`src/rtl/c2_sm_serial_decoder.sv`:
```
// Bit-serial two's complement to sign-magnitude decoder.
// Recovers |x| LSB first by copying digits up to the first 1 and inverting the rest.
module c2_sm_serial_decoder #(
  parameter int unsigned N = 8
) (
  input  logic         clock,
  input  logic         reset,
  input  logic         in_valid,
  output logic         in_ready,
  input  logic [N-1:0] x,
  output logic         out_valid,
  input  logic         out_ready,
  output logic         sign,
  output logic [N-2:0] mag,
  output logic         ow
);

  localparam int unsigned W  = N - 1;
  localparam int unsigned CW = (N > 2) ? $clog2(N) : 1;
  localparam logic [CW-1:0] LAST_COUNT = CW'(N - 2);

  typedef enum logic [1:0] {
    IDLE  = 2'd0,
    SHIFT = 2'd1,
    DONE  = 2'd2
  } state_t;

  state_t          state_q, state_d;
  logic [W-1:0]    sr_q, sr_d;
  logic [W-1:0]    mag_q, mag_d;
  logic [CW-1:0]   count_q, count_d;
  logic            sign_q, sign_d;
  logic            seen_one_q, seen_one_d;
  logic            ow_q, ow_d;
  logic            accept_c;
  logic            last_digit_c;
  logic            digit_c;

  assign accept_c     = (state_q == IDLE) && in_valid;
  assign last_digit_c = (state_q == SHIFT) && (count_q == LAST_COUNT);
  // Invert only once a 1 has been passed, and only for negative operands.
  assign digit_c      = (sign_q && seen_one_q) ? ~sr_q[0] : sr_q[0];

  // State register
  always_ff @(posedge clock or posedge reset) begin
    if (reset) begin
      state_q <= IDLE;
    end else begin
      state_q <= state_d;
    end
  end

  // Next-state logic
  always_comb begin
    state_d = state_q;
    case (state_q)
      IDLE:    if (in_valid)     state_d = SHIFT;
      SHIFT:   if (last_digit_c) state_d = DONE;
      DONE:    if (out_ready)    state_d = IDLE;
      default:                   state_d = IDLE;
    endcase
  end

  // Handshake outputs decoded from registered state
  always_comb begin
    in_ready  = 1'b0;
    out_valid = 1'b0;
    case (state_q)
      IDLE:    in_ready  = 1'b1;
      DONE:    out_valid = 1'b1;
      default: ;
    endcase
  end

  // Datapath next-state: load on accept, one digit per SHIFT edge
  always_comb begin
    sr_d       = sr_q;
    mag_d      = mag_q;
    count_d    = count_q;
    sign_d     = sign_q;
    seen_one_d = seen_one_q;
    ow_d       = ow_q;
    if (accept_c) begin
      sr_d       = x[N-2:0];
      sign_d     = x[N-1];
      seen_one_d = 1'b0;
      count_d    = '0;
    end else if (state_q == SHIFT) begin
      mag_d      = (mag_q >> 1) | (W'(digit_c) << (W - 1));
      sr_d       = sr_q >> 1;
      seen_one_d = seen_one_q | sr_q[0];
      count_d    = count_q + CW'(1);
      // No 1 in the low digits of a negative word means x = -2^(N-1).
      if (last_digit_c) begin
        ow_d = sign_q & ~(seen_one_q | sr_q[0]);
      end
    end
  end

  // Datapath registers
  always_ff @(posedge clock or posedge reset) begin
    if (reset) begin
      sr_q       <= '0;
      mag_q      <= '0;
      count_q    <= '0;
      sign_q     <= 1'b0;
      seen_one_q <= 1'b0;
      ow_q       <= 1'b0;
    end else begin
      sr_q       <= sr_d;
      mag_q      <= mag_d;
      count_q    <= count_d;
      sign_q     <= sign_d;
      seen_one_q <= seen_one_d;
      ow_q       <= ow_d;
    end
  end

  assign sign = sign_q;
  assign mag  = mag_q;
  assign ow   = ow_q;

endmodule

```
`config.mk`:
```
export PLATFORM = asap7
export DESIGN_NAME = c2_sm_serial_decoder
export DESIGN_NICKNAME = d
export VERILOG_FILES = /design/src/rtl/c2_sm_serial_decoder.sv
export SDC_FILE = /design/constraint.sdc
export NUM_CORES = 1
export LEC_CHECK = 0
export ABC_AREA = 1
export BUFFER_PORTS_ARGS = -buffer_cell BUFx3_ASAP7_75t_R
export CAP_MARGIN = 5
export CORE_MARGIN = 1.2
export CORE_UTILIZATION = 32
export CORNER = WC
export CTS_CLUSTER_SIZE = 10
export DETAILED_ROUTE_END_ITERATION = 10
export GPL_ROUTABILITY_DRIVEN = 1
export GPL_TIMING_DRIVEN = 0
export PLACE_DENSITY = 0.51
export SLEW_MARGIN = 20
export SYNTH_ARGS = -nofsm -noshare
export SYNTH_HDL_FRONTEND = slang
export SYNTH_SLANG_ARGS = --single-unit
```
`constraint.sdc`:
```
# times in ps, capacitances in fF
create_clock -name clock -period 840 [get_ports clock]
set_input_delay 84 -clock clock [delete_from_list [all_inputs] [get_ports clock]]
set_output_delay 84 -clock clock [all_outputs]
set_load 1 [all_outputs]
```
==> impl_metrics.py <==
metrics = {
    "clock_network": {
        "cts_max_level": 1,
        "cts_buffers": 3,
        "clk_latency_ps": 70,
        "cts_sinks": 22,
        "hold_buffers": 0,
        "tritoncts": "built",
        "clk_path_buf_depth": 2,
        "cts_setup_buffers": 0,
        "clkTransAtPathRegs_ps": 56,
        "cts_resized": 0,
        "cts_root_buf": "BUFx2",
    },
    "yosys": {
        "synthTopCellsByArea": "DFFASRHQNx1 (47%), NOR2x1 (6.5%), NOR3x1 (6.4%)",
        "netlist_area_sq_um": 17.6,
        "synth-seq-area-share": 0.473,
        "synth_top_area_share": 0.473,
        "ys.flop_type": "DFFASRHQNx1",
        "syn_inst": 115,
        "async_flop_share": 1.00,
        "synth_top_cell_by_area": "DFFASRHQNx1",
        "postSynthAreaPerCell_sq_um": 0.153,
        "ys_seq_elements": 22,
        "ys_types": 25,
        "ys_warn_count": 1,
    },
    "sta": {
        "rsz0062_at_grt": "false",
        "finalHoldViolCount": 0,
        "setup_tns_ps": 0,
        "finalCritPeriodShare": 0.458,
        "skew_ps": 7.19,
        "fmax_ghz": 2.60,
        "final_max_slew_viol_count": 0,
        "worst_hold_slack_ps": 25.7,
        "setup_violations": 0,
        "post-route-min-period_ps": 385,
        "relSlewSlack": 0.520,
        "worst_slew_pin_slew_ps": 154,
        "finalWorstSetupSlack_ps": 455,
    },
    "worst_setup_path": {
        "startpoint": "state_q[0]$_DFFE_PP0P_",
        "reg2regPathDepth": 6,
        "arrival_ps": 301,
        "setup.worst_path.class": "reg2out",
        "worstReg2RegEnd": "count_q[2]$_DFFE_PP0P_",
        "required_ps": 756,
        "end_kind": "primary output",
        "setup.worst_path.start_class": "flop",
        "crit_fanout": 10,
        "worstReg2RegStart": "state_q[1]$_DFFE_PP0P_",
        "reg2reg_slack_ps": 527,
    },
    "route": {
        "ant_nets": 0,
        "wl_per_cell_um": 1.37,
        "drc_errors": 0,
        "vias": 1077,
        "dr.pass1.iters": 3,
        "viasPerCell": 5.03,
        "drt-initial-drc-count": 15,
        "wirelength_um": 294,
    },
    "global_route": {
        "grt_pass1_vias": 1037,
        "grt.overflow.total": 0,
        "grt.total_usage": 0.0409,
        "grt_pass1_wl_um": 505,
        "grt_max_degree": 23,
    },
    "min_path": {
        "hold-path-endpoint": "sr_q[6]$_DFFE_PP0P_",
        "hold_class": "in2reg",
        "min_from": "x[6]",
        "whs_path_depth": 3,
    },
    "place": {
        "place_congestion": 0.498,
        "preCtsSetupSlack_ps": 526,
        "dp.cells": 210,
        "place_hpwl_um": 227,
        "port_buffers": 22,
    },
    "layout": {
        "syn_to_final_growth_pct": 27.0,
        "layout-drive-gt1-share": 0.296,
        "instances_no_fill": 214,
        "multi_input_area_sq_um": 7.67,
        "nets": 175,
        "fillCellCount": 270,
        "regArea_sq_um": 8.34,
        "diodes": 0,
    },
    "power_and_ir_drop": {
        "ir_worst_vdd_uv": 978,
        "powerDensity_mw_per_mm2": 5800,
        "p_leak_nw": 207,
    },
    "run_status": {
        "status": "finished, final reports clean",
    },
    "die": {
        "initial_core_util": 0.342,
        "ios": 23,
        "placementRows": 26,
        "die-area_sq_um": 96.5,
        "core_sq_um": 51.6,
        "die_w_um": 9.82,
        "die_y_um": 9.82,
    },
    "run": {
        "drv_cap": 0,
    },
}
-- stage by stage --
stage / power [mW] / utilization / cell area [sq um]
detailed placement: 0.118 / 0.427 / 22.0
global placement: 0.118 / 0.426 / 22.0
global route: 0.137 / 0.434 / 22.4
CTS: 0.132 / 0.434 / 22.4
floorplan: 0.104 / - / 18.5
finish: 0.130 / 0.434 / 22.4
-- synth_stat cells (2+ instances only) --
library cell  count
NOR3x1            7
OAI21x1           4
INVx2             2
NAND2x2           2
DFFASRHQNx1      22
AOI21x1           6
NAND2x1          12
OA21x2            2
NOR2x1           13
BUFx12f           2
OR2x2             6
AO21x1            8
INVx1            16
NAND3x1           2
-- layout by cell type, fill, tap and decap left out, types with 3 or more instances in the layout --
master	n
AOI21x1	6
NAND2x1	12
OAI21x1	4
TIEHIx1	22
NOR3x1	7
DFFASRHQNx1	22
INVx1	15
BUFx3	22
AO21x1	8
NOR2x1	13
INVx2	3
OR2x2	6
BUFx2	3
-- routing by layer --
layer	routed length (um)	global-route usage	vias up
M7	0	0	-
M6	0	0	0
M5	9	0.0150	0
M4	22	0.0190	11
M3	129	0.0724	34
M2	133	0.0940	604
M1	-	-	428
-- flip-flops by register name, indices dropped and copies added (netlist names) --
| name | flops |
|---|---|
| count_q | 3 |
| mag | 7 |
| state_q | 2 |
| sign | 1 |
| sr_q | 7 |
| ow | 1 |
| seen_one_q | 1 |
-- worst max path at each step --
stage	end	slack [ps]
after floorplan	count_q[2]$_DFFE_PP0P_	545
after global placement	count_q[2]$_DFFE_PP0P_	530
after detailed placement	count_q[2]$_DFFE_PP0P_	526
after CTS	in_ready	450
after global routing	in_ready	439
final	in_ready	455
-- layout make-up --
class	count	area share
Clock buffer	4	0.0176
Tie cell	22	0.0430
Inverter	19	0.0410
Timing Repair Buffer	22	0.0859
Buffer	3	0.0299
Multi-Input combinational cell	70	0.342
Tap cell	52	0.0677
Sequential cell	22	0.372
-- logic make-up (layout without fill, tap and decap cells) --
| family | Yosys count | in the layout | share of synthesized area |
|---|---|---|---|
| XOR/XNOR | 1 | 1 | 0.00910 |
| AO/OA/AOI/OAI | 23 | 23 | 0.139 |
| other | 1 | 22 | 0.00248 |
| buffers and inverters | 22 | 48 | 0.0893 |
| AND/OR/NAND/NOR | 46 | 46 | 0.287 |
| flip-flops | 22 | 22 | 0.473 |
-- critical path, stage by stage, from the launching register on --
cell	delay, ps
DFFASRHQNx1	116
BUFx6f	50
AND2x2	36
BUFx3	27
-- report_power, final --
| part | internal (mW) | switching (mW) | leakage, nW | total (mW) |
|---|---|---|---|---|
| registers | 0.0379 | 0.00923 | 49.0 | 0.0472 |
| logic | 0.0335 | 0.0359 | 152 | 0.0695 |
| clock network | 0.00602 | 0.00720 | 6.13 | 0.0132 |
Note: power is estimated with default switching activity, not from simulation.
